[src/rtl/gb_mmap_pkg.sv]
// Shared types and limits for the memory-map fabric: channel index width and the
// in-flight load tag carried alongside the slave read latency.
package gb_mmap_pkg;

   localparam int MAX_NCH = 8;
   localparam int MAX_LATENCY = 4;
   localparam logic [7:0] DEFAULT_OPEN_BUS = 8'hFF;

   function automatic int clog2(input int n);
      int w;
      w = 1;
      while ((1 << w) < n) w++;
      return w;
   endfunction

   localparam int CHAN_W = clog2(MAX_NCH);

   typedef struct packed {
      logic              valid;
      logic              hit;
      logic [CHAN_W-1:0] chan_idx;
   } mmap_tag_t;

endpackage

[src/rtl/mmap_tag_pipe.sv]
// Fixed-depth shift register of load tags; the tail lines up with the slave read data.
module mmap_tag_pipe
   import gb_mmap_pkg::*;
#(
   parameter int DEPTH = 2
) (
   input  logic      clock,
   input  logic      resetn,
   input  mmap_tag_t tag_in,
   output mmap_tag_t tag_out
);

   mmap_tag_t tag_p [DEPTH];

   always_ff @(posedge clock or negedge resetn) begin
      if (!resetn) begin
         for (int i = 0; i < DEPTH; i++) tag_p[i] <= '0;
      end else begin
         tag_p[0] <= tag_in;
         for (int i = 1; i < DEPTH; i++) tag_p[i] <= tag_p[i-1];
      end
   end

   assign tag_out = tag_p[DEPTH-1];

endmodule

[src/rtl/mmap_fabric.sv]
// N-channel memory-map fabric: priority decode, offset rebasing, optional request
// register, tagged read return with open-bus fill and a saturating miss counter.
module mmap_fabric
   import gb_mmap_pkg::*;
#(
   parameter int               NCH      = 4,
   parameter logic [NCH*16-1:0] STARTS  = '0,
   parameter logic [NCH*16-1:0] ENDS    = '0,
   parameter int               LATENCY  = 2,
   parameter int               REG_REQ  = 0,
   parameter logic [7:0]       OPEN_BUS = DEFAULT_OPEN_BUS
) (
   input  logic              clock,
   input  logic              resetn,
   input  logic [15:0]       m_address,
   input  logic [7:0]        m_indata,
   input  logic              m_load,
   input  logic              m_store,
   output logic [7:0]        m_outdata,
   output logic              m_valid,
   output logic              m_miss,
   output logic [7:0]        miss_count,
   output logic [NCH*16-1:0] address,
   output logic [NCH*8-1:0]  indata,
   input  logic [NCH*8-1:0]  outdata,
   output logic [NCH-1:0]    load,
   output logic [NCH-1:0]    store
);

   localparam int DEPTH = LATENCY + REG_REQ;

   logic              sel_hit;
   logic [CHAN_W-1:0] sel_idx;
   logic [15:0]       sel_off;
   logic              ld_acc;
   logic              miss_req;
   logic [NCH*16-1:0] addr_c;
   logic [NCH*8-1:0]  indata_c;
   logic [NCH-1:0]    load_c;
   logic [NCH-1:0]    store_c;
   mmap_tag_t         tag_in;
   mmap_tag_t         tag_tail;

   // Descending scan so the lowest-index matching region is the one left standing.
   always_comb begin
      sel_hit = 1'b0;
      sel_idx = '0;
      sel_off = '0;
      for (int i = NCH - 1; i >= 0; i--) begin
         if (m_address >= STARTS[i*16 +: 16] && m_address <= ENDS[i*16 +: 16]) begin
            sel_hit = 1'b1;
            sel_idx = CHAN_W'(i);
            sel_off = m_address - STARTS[i*16 +: 16];
         end
      end
   end

   // A simultaneous load and store is a store; the load gets no response.
   assign ld_acc   = m_load & ~m_store;
   assign miss_req = ~sel_hit & (m_load | m_store);

   always_comb begin
      addr_c   = '0;
      indata_c = '0;
      load_c   = '0;
      store_c  = '0;
      if (sel_hit) begin
         addr_c[int'(sel_idx)*16 +: 16] = sel_off;
         indata_c[int'(sel_idx)*8 +: 8] = m_indata;
         load_c[sel_idx]                = ld_acc;
         store_c[sel_idx]               = m_store;
      end
   end

   // Slave request boundary: either registered (one extra cycle) or pass-through.
   if (REG_REQ != 0) begin : g_req_reg
      always_ff @(posedge clock or negedge resetn) begin
         if (!resetn) begin
            address <= '0;
            indata  <= '0;
            load    <= '0;
            store   <= '0;
         end else begin
            address <= addr_c;
            indata  <= indata_c;
            load    <= load_c;
            store   <= store_c;
         end
      end
   end else begin : g_req_comb
      always_comb begin
         address = resetn ? addr_c   : '0;
         indata  = resetn ? indata_c : '0;
         load    = resetn ? load_c   : '0;
         store   = resetn ? store_c  : '0;
      end
   end

   assign tag_in = '{valid: ld_acc, hit: sel_hit, chan_idx: sel_idx};

   mmap_tag_pipe #(.DEPTH(DEPTH)) u_tag_pipe (
      .clock   (clock),
      .resetn  (resetn),
      .tag_in  (tag_in),
      .tag_out (tag_tail)
   );

   // Response stage: tag tail selects the returning channel or the open-bus value.
   always_comb begin
      m_valid   = tag_tail.valid;
      m_outdata = '0;
      if (tag_tail.valid) begin
         m_outdata = tag_tail.hit ? outdata[int'(tag_tail.chan_idx)*8 +: 8] : OPEN_BUS;
      end
   end

   always_ff @(posedge clock or negedge resetn) begin
      if (!resetn) begin
         m_miss     <= 1'b0;
         miss_count <= '0;
      end else begin
         m_miss <= miss_req;
         if (miss_req && miss_count != 8'hFF) miss_count <= miss_count + 8'd1;
      end
   end

endmodule

[config.mk]
export PLATFORM = asap7
export DESIGN_NAME = mmap_fabric
export DESIGN_NICKNAME = d
export VERILOG_FILES = /design/src/rtl/gb_mmap_pkg.sv /design/src/rtl/mmap_tag_pipe.sv /design/src/rtl/mmap_fabric.sv
export SDC_FILE = /design/constraint.sdc
export NUM_CORES = 1
export LEC_CHECK = 0
export BUFFER_PORTS_ARGS = -buffer_cell BUFx2_ASAP7_75t_R
export CORE_UTILIZATION = 35
export CORNER = TC
export DETAILED_ROUTE_END_ITERATION = 6
export GPL_ROUTABILITY_DRIVEN = 0
export PLACE_DENSITY = 0.83
export SLEW_MARGIN = 20
export SYNTH_ARGS = -nofsm -noshare
export SYNTH_HDL_FRONTEND = slang
export SYNTH_SLANG_ARGS = --single-unit
export TNS_END_PERCENT = 5
[constraint.sdc]
# times in ps, capacitances in fF
create_clock -name clock -period 314 [get_ports clock]
set_input_delay 62.8 -clock clock [delete_from_list [all_inputs] [get_ports clock]]
set_output_delay 62.8 -clock clock [all_outputs]
set_load 1 [all_outputs]
; Word-level counts from Yosys, hierarchy flattened
; Index checks and enable logic that the tools add are counted.
[totals]
reg_bits = 13
input_bits = 60
out_inout_bits = 122
[classes]
addsub = 1
order_cmp = 1
n_eq_ne = 1
mux = 12
bitwise = 5
reduce_logical = 1
[ops]
columns = operator, count
row1 = $mux 64, 1
row2 = $mux 16, 2
row3 = $mux 32, 1
row4 = $mux 8, 3
row5 = $le 16x1->1 const B, 1
row6 = $add 8x1->8 const B, 1
row7 = $mux 4, 2
row8 = $ne 8x8->1 const B, 1
row9 = $mux 1, 3
row10 = $and 1x1->1, 2
row11 = $not 1->1, 2
row12 = $logic_and 1x1->1, 1
row13 = $or 1x1->1, 1

; Depth between registers and ports, before layout
; Gate-level depths: netlist of the first run.
[depth]
ltp_word = 5
depth_mapped = 5
depth_no_buf = 4

; Modules after synthesis
; Synthesis of the first run repeated with hierarchy kept, for this count alone.
[unflattened]
hier_cells = 253
hier_area_um2 = 26.229
[by_module_without_submodules]
columns = module, instances, cells_each, area_per_inst_um2, seq_area_each_um2
row1 = mmap_fabric, 1, 227, 21.301, 3.412
row2 = mmap_tag_pipe, 1, 26, 4.928, 3.791

; Least setup slack after synthesis of the first run
; No wires, ideal clock.
[synth_timing]
path_kind = input port to output port
startpoint = in m_address[2]
endpoint = out indata[0]
t_arrival_ps = 214.4
t_required_ps = 251.2
setup_slack_ps = 36.8
path_stages = 5
cell_sequence = OR4x1 -> OR4x1 -> BUFx3 -> NOR2x2 -> AND2x2
[synth_via]
elab_chain_cells = 4
[synth_rtl]
columns = element, line
row1 = start: declaration, mmap_fabric.sv:15  ; input logic [15:0] m_address,
row2 = $le 16x1->1, mmap_fabric.sv:50  ; if (m_address >= STARTS[i*16 +: 16] && m_address <= ENDS[i*16 +: 16]) begin
row3 = $mux 1, mmap_fabric.sv:50
row4 = $mux 8, mmap_fabric.sv:67  ; if (sel_hit) begin
row5 = $mux 32, mmap_fabric.sv:93  ; indata = resetn ? indata_c : '0;
row6 = end: declaration, mmap_fabric.sv:24  ; output logic [NCH*8-1:0] indata,
; Every way passes these cells.

; Worst setup path in the final report of the first run
[layout_timing]
startpoint = in m_address[2]
endpoint = out indata[5]
; The elaborated chain is that of the path after synthesis.

==> reports/results.tsv, run 1 <==
metric	value	unit
status	finished, final reports clean	
Comb power frac	24.6	%
die area	84.7	um^2
FFs w/ async S/R, synth	100	%
# port buffers	63	
clock skew	2.86	ps
hold_buf cts	0	
First-pass DRT Iterations	2	
die width	9.20	um
Slew @ Worst Pin	63.1	ps
Pleak	0.0163	uW
Starting Density	36.3	%
CTS clk-pin slew, worst paths	26	ps
share of the clock period used by the worst path	94.8	%
grt ovf	0	
Critical Path End Type	output port	
Tot Pwr	104	uW
Sw Pwr	32.6	uW
largest net degree at the start of global routing	15	
synth unique cells	23	
Mapped Cells	176	
Worst setup SP type	input pin	
WS Path Type	input pin to output port	
Detail Placement HPWL	373	um
final setup fails	0	
WL final	402	um
# resized after CTS	0	
Int Pwr	71.7	uW
CTS Buffer Depth	2	
fin. max-slew vios	0	
synthesized area per cell	0.103	um^2
clock sink count	13	
largest cells by area after synthesis	BUFx2 (38%), DFFASRHQNx1 (27%), AND2x2 (5.8%)	
final hold violation count	0	
core area	50.0	um^2
worst skew pair latency	42	ps
vias in the first global route	1351	
Top Ports	182	
sequential share of the synthesized area	27.1	%
Net Sw Frac	31.3	%
post-route ant nets	0	
routed vias/inst	4.47	
Hold Crit Class	input pin to asynchronous set/reset pin	
VDD IR-drop max	1.26	mV
clock root buffer	BUFx2	
Die Y	9.20	um
CTS Buf Count	3	
max frequency	3360	MHz
setup TNS	0	ps
first-pass GRT wire length	613	um
most frequent cell after synthesis	BUFx2	
TritonCTS clock tree	done	
Data required, critical path	251	ps
Synth top area share	38.2	%
Clk pwr share	38.3	%
mean routed wirelength per cell	1.32	um
Syn Std Cell Area	18.2	um^2
share of cells above drive strength 1	38.3	%
Worst EP arrival	235	ps
post-CTS setup buffers	0	
max_slew headroom	80.3	%
Antenna Diode Count	0	
commonest cells in the netlist	BUFx2 (95), INVx1 (16), DFFASRHQNx1 (13)	
Main synth FF type	DFFASRHQNx1	
RSZ-0062 raised after global routing	no	
part of the power in registers	37.2	%
WL M4	73	um
Yosys top cell by area	BUFx2	
Tmin final	298	ps
Final Util	44.7	%
Ys Warns	1	
max-cap check violation count	0	
H-tree Lvls	1	
crit path max fanout	10	
pwr/cell area	4670	nW/um^2
Yosys reg bits	13	
total number of vias	1362	
Residual DRC	0	
FP Rows	26	
Layout area overhead	23.1	%
DRT iter0 DRCs	13	
Tot GR Track Use	5.58	%
Fill cells	259	
M2 WL	125	um
Nets	314	
M3 WL	151	um
## registers in the layout, summed over array words and instances (netlist names)
signal / count
u_tag_pipe.tag_p: 2
miss_count: 8
u_tag_pipe.tag_out: 2
m_miss: 1
## power groups by stage
stage,Combinational [uW],Clock [uW],Sequential (uW)
after floorplan,33.0,0,40.0
after global placement,24.3,0,40.0
after detailed placement,24.5,0,40.0
after CTS,24.5,40.2,38.8
after global routing,27.7,41.7,38.8
final,25.6,39.9,38.8
## metrics by stage
step | setup slack, ps | cell area [um^2] | hold WS [ps] | cells
6_report | 16.4 | 22.4 | 18.7 | 305
5_1_grt | 11.2 | 22.4 | 18.8 | 305
4_1_cts | 15.4 | 22.4 | 19.6 | 305
3_5_place_dp | 15.9 | 21.9 | 47.1 | 301
3_3_place_gp | 15.8 | 21.9 | 46.7 | 301
2_1_floorplan | 36.8 | 22.7 | 41.6 | 281
## area by class of cell
| type | instances | area (um^2) | area share (%) |
|---|---|---|---|
| multi-input cells | 49 | 5.42 | 24.3 |
| flip-flops and latches | 13 | 4.93 | 22.0 |
| repair buffers | 64 | 4.68 | 20.9 |
| tie cells | 107 | 4.68 | 20.9 |
| well taps | 52 | 1.52 | 6.78 |
| inverters | 16 | 0.700 | 3.13 |
| clock buffers | 4 | 0.423 | 1.89 |
## per-layer routing
layer	GRT usage (%)	part of all wire (%)	vias to the layer above
M1	-	-	493
M2	10.5	31	617
M3	8.96	38	177
M4	4.23	18	75
M5	4.32	13	0
M6	0	0	0
M7	0	0	-
## kinds of logic after synthesis
group	after synthesis	share of synthesized area [%]
simple gates	33	18.3
xor+xnor	6	5.78
compound gates	10	5.78
buf+inv	112	42.5
other cells	2	0.482
flops	13	27.1
## cell usage in the layout (no fill, tap or decap)
cell | netlist | layout
TIELOx1 | 1 | 94
BUFx2 | 95 | 66
INVx1 | 16 | 16
DFFASRHQNx1 | 13 | 13
TIEHIx1 | 1 | 13
AND2x2 | 12 | 12
OA21x2 | 8 | 8
XNOR2x1 | 6 | 6
OR4x1 | 5 | 5
AND4x2 | 3 | 3
AND3x2 | 3 | 3
NOR2x1 | 2 | 2
NOR2x2 | 1 | 1
OR2x2 | 1 | 1
OR5x1 | 1 | 1
OR4x2 | 1 | 1
NAND3x1 | 1 | 1
AND5x1 | 1 | 1
AOI21x1 | 1 | 1
AND4x1 | 1 | 1
AND3x1 | 1 | 1
OAI21x1 | 1 | 1
BUFx10 | 0 | 1
BUFx3 | 1 | 1
## worst max-delay path: stages
cell and delay [ps]:
BUFx2 15, OR4x1 37, OR4x1 48, NOR2x2 25
AND2x2 26, BUFx2 18
## worst paths after layout
path	startpoint	depth (start not counted)	slack, ps	end
min reg2reg	u_tag_pipe.tag_p[9]	1	46	u_tag_pipe.tag_out[4]
min in group clock	m_load	2	39	u_tag_pipe.tag_p[9]
max reg2reg	miss_count[1]	4	58	miss_count[5]
min	resetn	1	19	miss_count[3]
max in group asynchronous	resetn	1	274	u_tag_pipe.tag_p[8]
max	m_address[2]	6	16	indata[5]
(Power assumes the default switching activity.)
==> inputs of run 2 (changes only) <==
- CORE_MARGIN: default -> 2
- CORE_UTILIZATION: 35 -> 41
- PLACE_DENSITY: 0.83 -> 0.84
- SYNTH_HIERARCHICAL: default -> 1
- SYNTH_MINIMUM_KEEP_SIZE: default -> 0
==> run 2 against run 1 <==
The flow now finishes with violations (setup timing). Cell area up 46%. Via count grew 52%. Cell count rose by 36%. Die area grew 70%. Clock skew up 1.2 ps. Synthesized cell count is 44% higher. Critical path depth grew 1. Largest cell class unchanged.
==> reports/results.tsv, run 2 <==
metric	value	unit	change
M3 WL	328	um	was 151 um
Worst setup SP type	flip-flop		was input pin
most common cell after layout, fill and taps aside	TIELOx1		unchanged
DRT iter0 DRCs	103		was 13
commonest cells in the netlist	BUFx2 (104), INVx1 (28), DFFASRHQNx1 (19)		was BUFx2 (95), INVx1 (16), DFFASRHQNx1 (13)
M2 WL	213	um	was 125 um
largest cells by area after synthesis	BUFx2 (29%), DFFASRHQNx1 (27%), OA211x2 (7.6%)		was BUFx2 (38%), DFFASRHQNx1 (27%), AND2x2 (5.8%)
largest net degree at the start of global routing	33		was 15
crit path max fanout	8		was 10
Pleak	0.0210	uW	was 0.0163 uW
largest family of logic cells by synthesized area	buffers and inverters		unchanged
Hold Crit Class	input pin to flip-flop		was input pin to asynchronous set/reset pin
total number of vias	2071		was 1362
first-pass GRT wire length	1100	um	was 613 um
most frequent cell after synthesis	BUFx2		unchanged
Int Pwr	147	uW	was 71.7 uW
Yosys top cell by area	BUFx2		unchanged
max_slew headroom	69.3	%	was 80.3%
crit-path cells	BUFx6f > INVx6 > NAND2x1 > OA211x2 > OR3x1 > AOI21x1 > BUFx3		was BUFx2 > OR4x1 > OR4x1 > NOR2x2 > AND2x2 > BUFx2
cell area after layout	32.5	um^2	was 22.4 um^2
CP Buf/Inv Count	3		was 2
Mapped Cells	253		was 176
Starting Density	42.2	%	was 36.3%
die area	144	um^2	was 84.7 um^2
VDD IR-drop max	2.15	mV	was 1.26 mV
complex-gate fraction of the synthesized area	13.3	%	was 5.78%
routed vias/inst	4.99		was 4.47
Residual DRC	0		unchanged
FP Rows	29		was 26
part of the power in registers	39.8	%	was 37.2%
Top delay family on crit path	flip-flops		was simple AND/OR/NAND/NOR gates
post-place instance area	31.7	um^2	was 21.9 um^2
Worst EP arrival	263	ps	was 235 ps
grt ovf	0		unchanged
Die Y	12.0	um	was 9.20 um
die width	12.0	um	was 9.20 um
WL final	756	um	was 402 um
CTS clk-pin slew, worst paths	31	ps	was 26 ps
setup slack at placement	-11.3	ps	was 15.9 ps
Tmin final	326	ps	was 298 ps
simple logic cell fraction of the synthesized area	18.2	%	was 18.3%
H-tree Lvls	1		unchanged
share of cells above drive strength 1	37.8	%	was 38.3%
RSZ-0062 raised after global routing	yes		was no
clock sink count	19		was 13
sequential share of the synthesized area	27.5	%	was 27.1%
max-cap check violation count	0		unchanged
fin. max-slew vios	0		unchanged
core area	62.2	um^2	was 50.0 um^2
final setup fails	8		was 0
synthesized area per cell	0.104	um^2	was 0.103 um^2
WL M4	122	um	was 73 um
TritonCTS clock tree	done		unchanged
Yosys reg bits	19		was 13
Detail Placement HPWL	682	um	was 373 um
share of the clock period used by the worst path	104	%	was 94.8%
Data required, critical path	251	ps	about the same
Main synth FF type	DFFASRHQNx1		unchanged
clock skew	4.05	ps	was 2.86 ps
Antenna Diode Count	0		unchanged
worst skew pair latency	44	ps	was 42 ps
Tot Pwr	236	uW	was 104 uW
Top Ports	182		unchanged
clock root buffer	BUFx2		unchanged
synthesized-area fraction occupied by adder cells	0	%	unchanged
Worst path slowest cell	DFFASRHQNx1		was OR4x1
most frequent cells in the layout	TIELOx1 (97), BUFx2 (83), INVx1 (27), DFFASRHQNx1 (19), TIEHIx1 (19)		was TIELOx1 (94), BUFx2 (66), INVx1 (16), DFFASRHQNx1 (13), TIEHIx1 (13)
CTS Buffer Depth	2		unchanged
FFs w/ async S/R, synth	100	%	unchanged
Critical Path End Type	output port		unchanged
WS Path Type	flip-flop to output port		was input pin to output port
Clk pwr share	14.0	%	was 38.3%
Synth top area share	28.9	%	was 38.2%
Comb power frac	46.2	%	was 24.6%
final hold violation count	0		unchanged
mean routed wirelength per cell	1.82	um	was 1.32 um
pwr/cell area	7250	nW/um^2	was 4670 nW/um^2
max reg flops	8		unchanged
synth unique cells	25		was 23
post-route ant nets	0		unchanged
# port buffers	87		was 63
Worst path max stage delay	65	ps	was 48 ps
vias in the first global route	2042		was 1351
First-pass DRT Iterations	4		was 2
Tot GR Track Use	5.87	%	was 5.58%
xor/xnor share of the synthesized area	3.28	%	was 5.78%
Ys Warns	33		was 1
CTS Buf Count	3		unchanged
Nets	418		was 314
max frequency	3070	MHz	was 3360 MHz
Final WS setup	-12.2	ps	was 16.4 ps
Top reg by flops	miss_count		unchanged
Net Sw Frac	37.8	%	was 31.3%
Sw Pwr	89.2	uW	was 32.6 uW
Syn Std Cell Area	26.2	um^2	was 18.2 um^2
Layout area overhead	24.1	%	was 23.1%
violated checks	setup timing		
Slew @ Worst Pin	98.2	ps	was 63.1 ps
hold_ws	36.3	ps	was 18.7 ps
status	complete, but fails checks		was finished, final reports clean
## run 2: cell types whose count changed after synthesis, sizes merged, moves of 6 or more
cell / delta
DFFASRHQN: +6
AND3: +7
AOI21: +10
AND2: -7
OR3: +8
NAND2: +17
BUF: +10
OA211: +17
OA21: -7
INV: +22
## run 2: final cells by class
cell class,instances,area [um^2]
Clock buffer,4,0.292
Timing Repair Buffer,91,6.87
Tie cell,116,5.07
Sequential cell,19,7.20
Multi-Input combinational cell,87,9.19
Fill cell,355,29.6
Inverter,38,2.04
Tap cell,58,1.69
Timing Repair inverter,2,0.190
## run 2: cell families after synthesis
kind of cell / count (synthesis)
buf+inv: 144
simple gates: 52
compound gates: 30
flops: 19
xor+xnor: 5
other cells: 3
## run 2: power by group through the flow
stage | Sequential, uW | Clock [uW] | Combinational, uW
finish | 93.9 | 33.0 | 109
global route | 95.1 | 35.7 | 117
CTS | 94.1 | 33.7 | 106
detailed placement | 96.1 | 0 | 105
global placement | 95.7 | 0 | 104
floorplan | 94.0 | 0 | 91.4
## run 2: metrics by stage
stage	std cells	util (%)	TNS (ps)
floorplan	366	-	0
global placement	408	50.9	-67.8
detailed placement	408	50.9	-91.8
CTS	412	51.7	-192
global route	415	52.4	-150
finish	415	52.4	-88.3
## run 2: layer usage
layer	vias up	share of wire [%]	track usage, %
M2	951	28	9.71
M6	0	0	0
M4	108	16	4.45
M5	0	12	3.91
M1	783	-	-
M3	229	43	11.0
M7	-	0	0
## run 2: path summary, 6_finish.rpt
path | start | to | slack [ps] | cells after the start
max reg2reg | miss_count[0] | miss_count[2] | 33 | 5
min reg2reg | u_tag_pipe/tag_p[6] | u_tag_pipe/tag_out[1] | 47 | 1
max in group asynchronous | resetn | miss_count[2] | 240 | 2
min in group asynchronous | resetn | miss_count[5] | 47 | 2
max | u_tag_pipe/tag_out[1] | m_outdata[7] | -12 | 7
min | m_load | u_tag_pipe/tag_p[9] | 36 | 2
## run 2: repair_timing
item / CTS / global route
pin swaps: 4 / 3
setup buffers: 0 / 1
hold buffers: 0 / 0
gates cloned: 0 / 2
resized for setup: 11 / 8
setup endpoints to repair: 18 / 8
## run 2: worst register-to-register path, stage by stage, from the launching register on
cell and delay, ps:
DFFASRHQNx1 77, OR4x1 49, OR5x1 54, OA211x2 46, AND2x2 25, XNOR2x1 12
==> inputs of run 3 (changes only) <==
- ABC_AREA: default -> 1
- CORE_UTILIZATION: 41 -> 43
- PLACE_DENSITY: 0.84 -> 0.83
==> run 3 against run 2 <==
The flow now finishes without violations. Worst hold slack worse by 7.2 ps. Clock power is 36% higher. Clock skew fell by 3.7 ps. Critical path depth stayed put. Setup slack better by 17 ps. Cell area rose by 13%. Register-to-register slack better by 42 ps. Synthesized cell count is 12% higher. Sequential cell count unchanged. Utilization grew 2.2 points. Largest cell class unchanged. Largest power group unchanged.
==> reports/results.tsv, run 3 <==
metric	value	unit	change
Int Pwr	171	uW	was 147 uW
die area	154	um^2	was 144 um^2
Tot GR Track Use	6.08	%	was 5.87%
die width	12.4	um	was 12.0 um
non-filler cells, final	447		was 415
Net Sw Frac	40.2	%	was 37.8%
Yosys top cell by area	BUFx2		unchanged
Nets	448		was 418
max-cap check violation count	0		unchanged
Main synth FF type	DFFASRHQNx1		unchanged
WS Path Type	flip-flop to output port		unchanged
routed vias/inst	5.10		was 4.99
RR Startpoint	miss_count[0]		unchanged
clock skew	0.390	ps	was 4.05 ps
Critical Path End Type	output port		unchanged
share of the clock period used by the worst path	98.5	%	was 104%
total number of vias	2279		was 2071
worst skew pair latency	46	ps	was 44 ps
max_slew headroom	65.9	%	was 69.3%
Setup crit start	u_tag_pipe/tag_out[1]		unchanged
hold path start	m_store		was m_load
Data required, critical path	251	ps	about the same
fin. max-slew vios	0		unchanged
FFs w/ async S/R, synth	100	%	unchanged
grt ovf	0		unchanged
# port buffers	87		unchanged
Pleak	0.0249	uW	was 0.0210 uW
Die Y	12.4	um	was 12.0 um
Tmin final	309	ps	was 326 ps
Sw Pwr	115	uW	was 89.2 uW
status	finished, final reports clean		was complete, but fails checks
Worst setup SP type	flip-flop		unchanged
Worst EP arrival	246	ps	was 263 ps
Synth top area share	24.7	%	was 28.9%
post-CTS setup buffers	0		unchanged
final setup fails	0		was 8
share of cells above drive strength 1	43.2	%	was 37.8%
Final Util	54.5	%	was 52.4%
core area	67.4	um^2	was 62.2 um^2
max frequency	3230	MHz	was 3070 MHz
most frequent cell after synthesis	BUFx2		unchanged
sequential share of the synthesized area	23.7	%	was 27.5%
setup slack at placement	21.5	ps	was -11.3 ps
Ys Warns	33		unchanged
Layout area overhead	20.7	%	was 24.1%
Top Ports	182		unchanged
synthesized area per cell	0.107	um^2	was 0.104 um^2
largest cells by area after synthesis	BUFx2 (25%), DFFASRHQNx1 (24%), OA21x2 (11%)		was BUFx2 (29%), DFFASRHQNx1 (27%), OA211x2 (7.6%)
Comb power frac	50.8	%	was 46.2%
Hold Crit Class	input pin to flip-flop		unchanged
part of the power in registers	33.5	%	was 39.8%
clock root buffer	BUFx2		unchanged
clock sink count	19		unchanged
Final WS setup	4.75	ps	was -12.2 ps
Cells after DPL	441		was 408
max reg flops	8		unchanged
first-pass GRT wire length	1200	um	was 1100 um
Mapped Cells	284		was 253
Clk pwr share	15.7	%	was 14.0%
DRT iter0 DRCs	27		was 103
pwr/cell area	7770	nW/um^2	was 7250 nW/um^2
most common cell after layout, fill and taps aside	TIELOx1		unchanged
Yosys reg bits	19		unchanged
synth unique cells	22		was 25
largest net degree at the start of global routing	20		was 33
WL final	828	um	was 756 um
final hold violation count	0		unchanged
Detail Placement HPWL	754	um	was 682 um
First-pass DRT Iterations	4		unchanged
vias in the first global route	2207		was 2042
Slew @ Worst Pin	109	ps	was 98.2 ps
Starting Density	45.2	%	was 42.2%
FP Rows	30		was 29
VDD IR-drop max	3.13	mV	was 2.15 mV
crit path max fanout	8		unchanged
CTS Buf Count	3		unchanged
post-route ant nets	0		unchanged
Residual DRC	0		unchanged
commonest cells in the netlist	BUFx2 (103), OA21x2 (32), NOR2x1 (26)		was BUFx2 (104), INVx1 (28), DFFASRHQNx1 (19)
TritonCTS clock tree	done		unchanged
CTS Buffer Depth	2		unchanged
most frequent cells in the layout	TIELOx1 (97), BUFx2 (85), OA21x2 (32), NOR2x1 (26)		was TIELOx1 (97), BUFx2 (83), INVx1 (27), DFFASRHQNx1 (19), TIEHIx1 (19)
Syn Std Cell Area	30.4	um^2	was 26.2 um^2
CTS clk-pin slew, worst paths	31	ps	about the same
H-tree Lvls	1		unchanged
Antenna Diode Count	0		unchanged
mean routed wirelength per cell	1.85	um	was 1.82 um
Top reg by flops	miss_count		unchanged
RSZ-0062 raised after global routing	yes		unchanged
run 3: what timing repair did:
item,CTS,global route
hold buffers,0,0
setup endpoints to repair,8,8
resized for setup,5,9
gates cloned,0,2
pin swaps,0,1
run 3: cell families after synthesis:
group                     after synthesis  share of synthesized area, %
other                                   3                         0.431
AOI/OAI and AO/OA                      58                          20.6
and+or+nand+nor                        65                          21.5
buffers and inverters                 133                          30.7
DFF                                    19                          23.7
xor gates and xnor gates                6                          3.16
run 3: stage by stage:
step	TNS (ps)	total power [uW]	hold WS (ps)	instance area [um^2]
2_1_floorplan	0	220	41.6	35.4
3_3_place_gp	0	237	51.5	35.9
3_5_place_dp	0	240	51.9	35.9
4_1_cts	0	285	28.1	36.5
5_1_grt	-34.7	298	27.7	36.7
6_report	0	285	29.1	36.7
run 3: layout make-up:
cell class | count | area, um^2
clock buffers | 4 | 0.423
fillers | 382 | 30.6
inverters | 28 | 1.68
multi-input cells | 129 | 13.8
flip-flops and latches | 19 | 7.20
well taps | 60 | 1.75
tie cells | 116 | 5.07
repair buffers | 90 | 6.79
repair inverters | 1 | 0.0437
run 3: worst paths after layout:
path	end	cells after the start	slack (ps)
worst min-delay path	u_tag_pipe/tag_p[9]	2	29
min in group asynchronous	miss_count[1]	2	30
max in group asynchronous	u_tag_pipe/tag_p[8]	2	260
worst max-delay path	m_outdata[4]	7	5
worst max register to register	miss_count[6]	7	75
worst min register to register	u_tag_pipe/tag_out[2]	1	50
run 3: critical path, stage by stage (launching register included):
cell and delay (ps):
DFFASRHQNx1 72, INVx3 19, INVx4 15, OA21x2 23, OA21x2 22, OAI21x1 10
AOI21x1 16, BUFx3 23
run 3: power by group through the flow:
stage	clock [uW]	combinational, uW	sequential, uW
floorplan	0	124	95.7
global placement	0	140	97.0
detailed placement	0	143	97.6
CTS	45.7	143	95.5
global route	47.3	154	96.7
finish	44.8	145	95.5
run 3: layer usage:
layer  GRT usage, %  up-vias  wire (um)
M1                -      869          -
M2             11.5     1078        237
M3             10.9      248        315
M4             4.97       84        190
M5             2.79        0         85
M6                0        0          0
M7                0        -          0
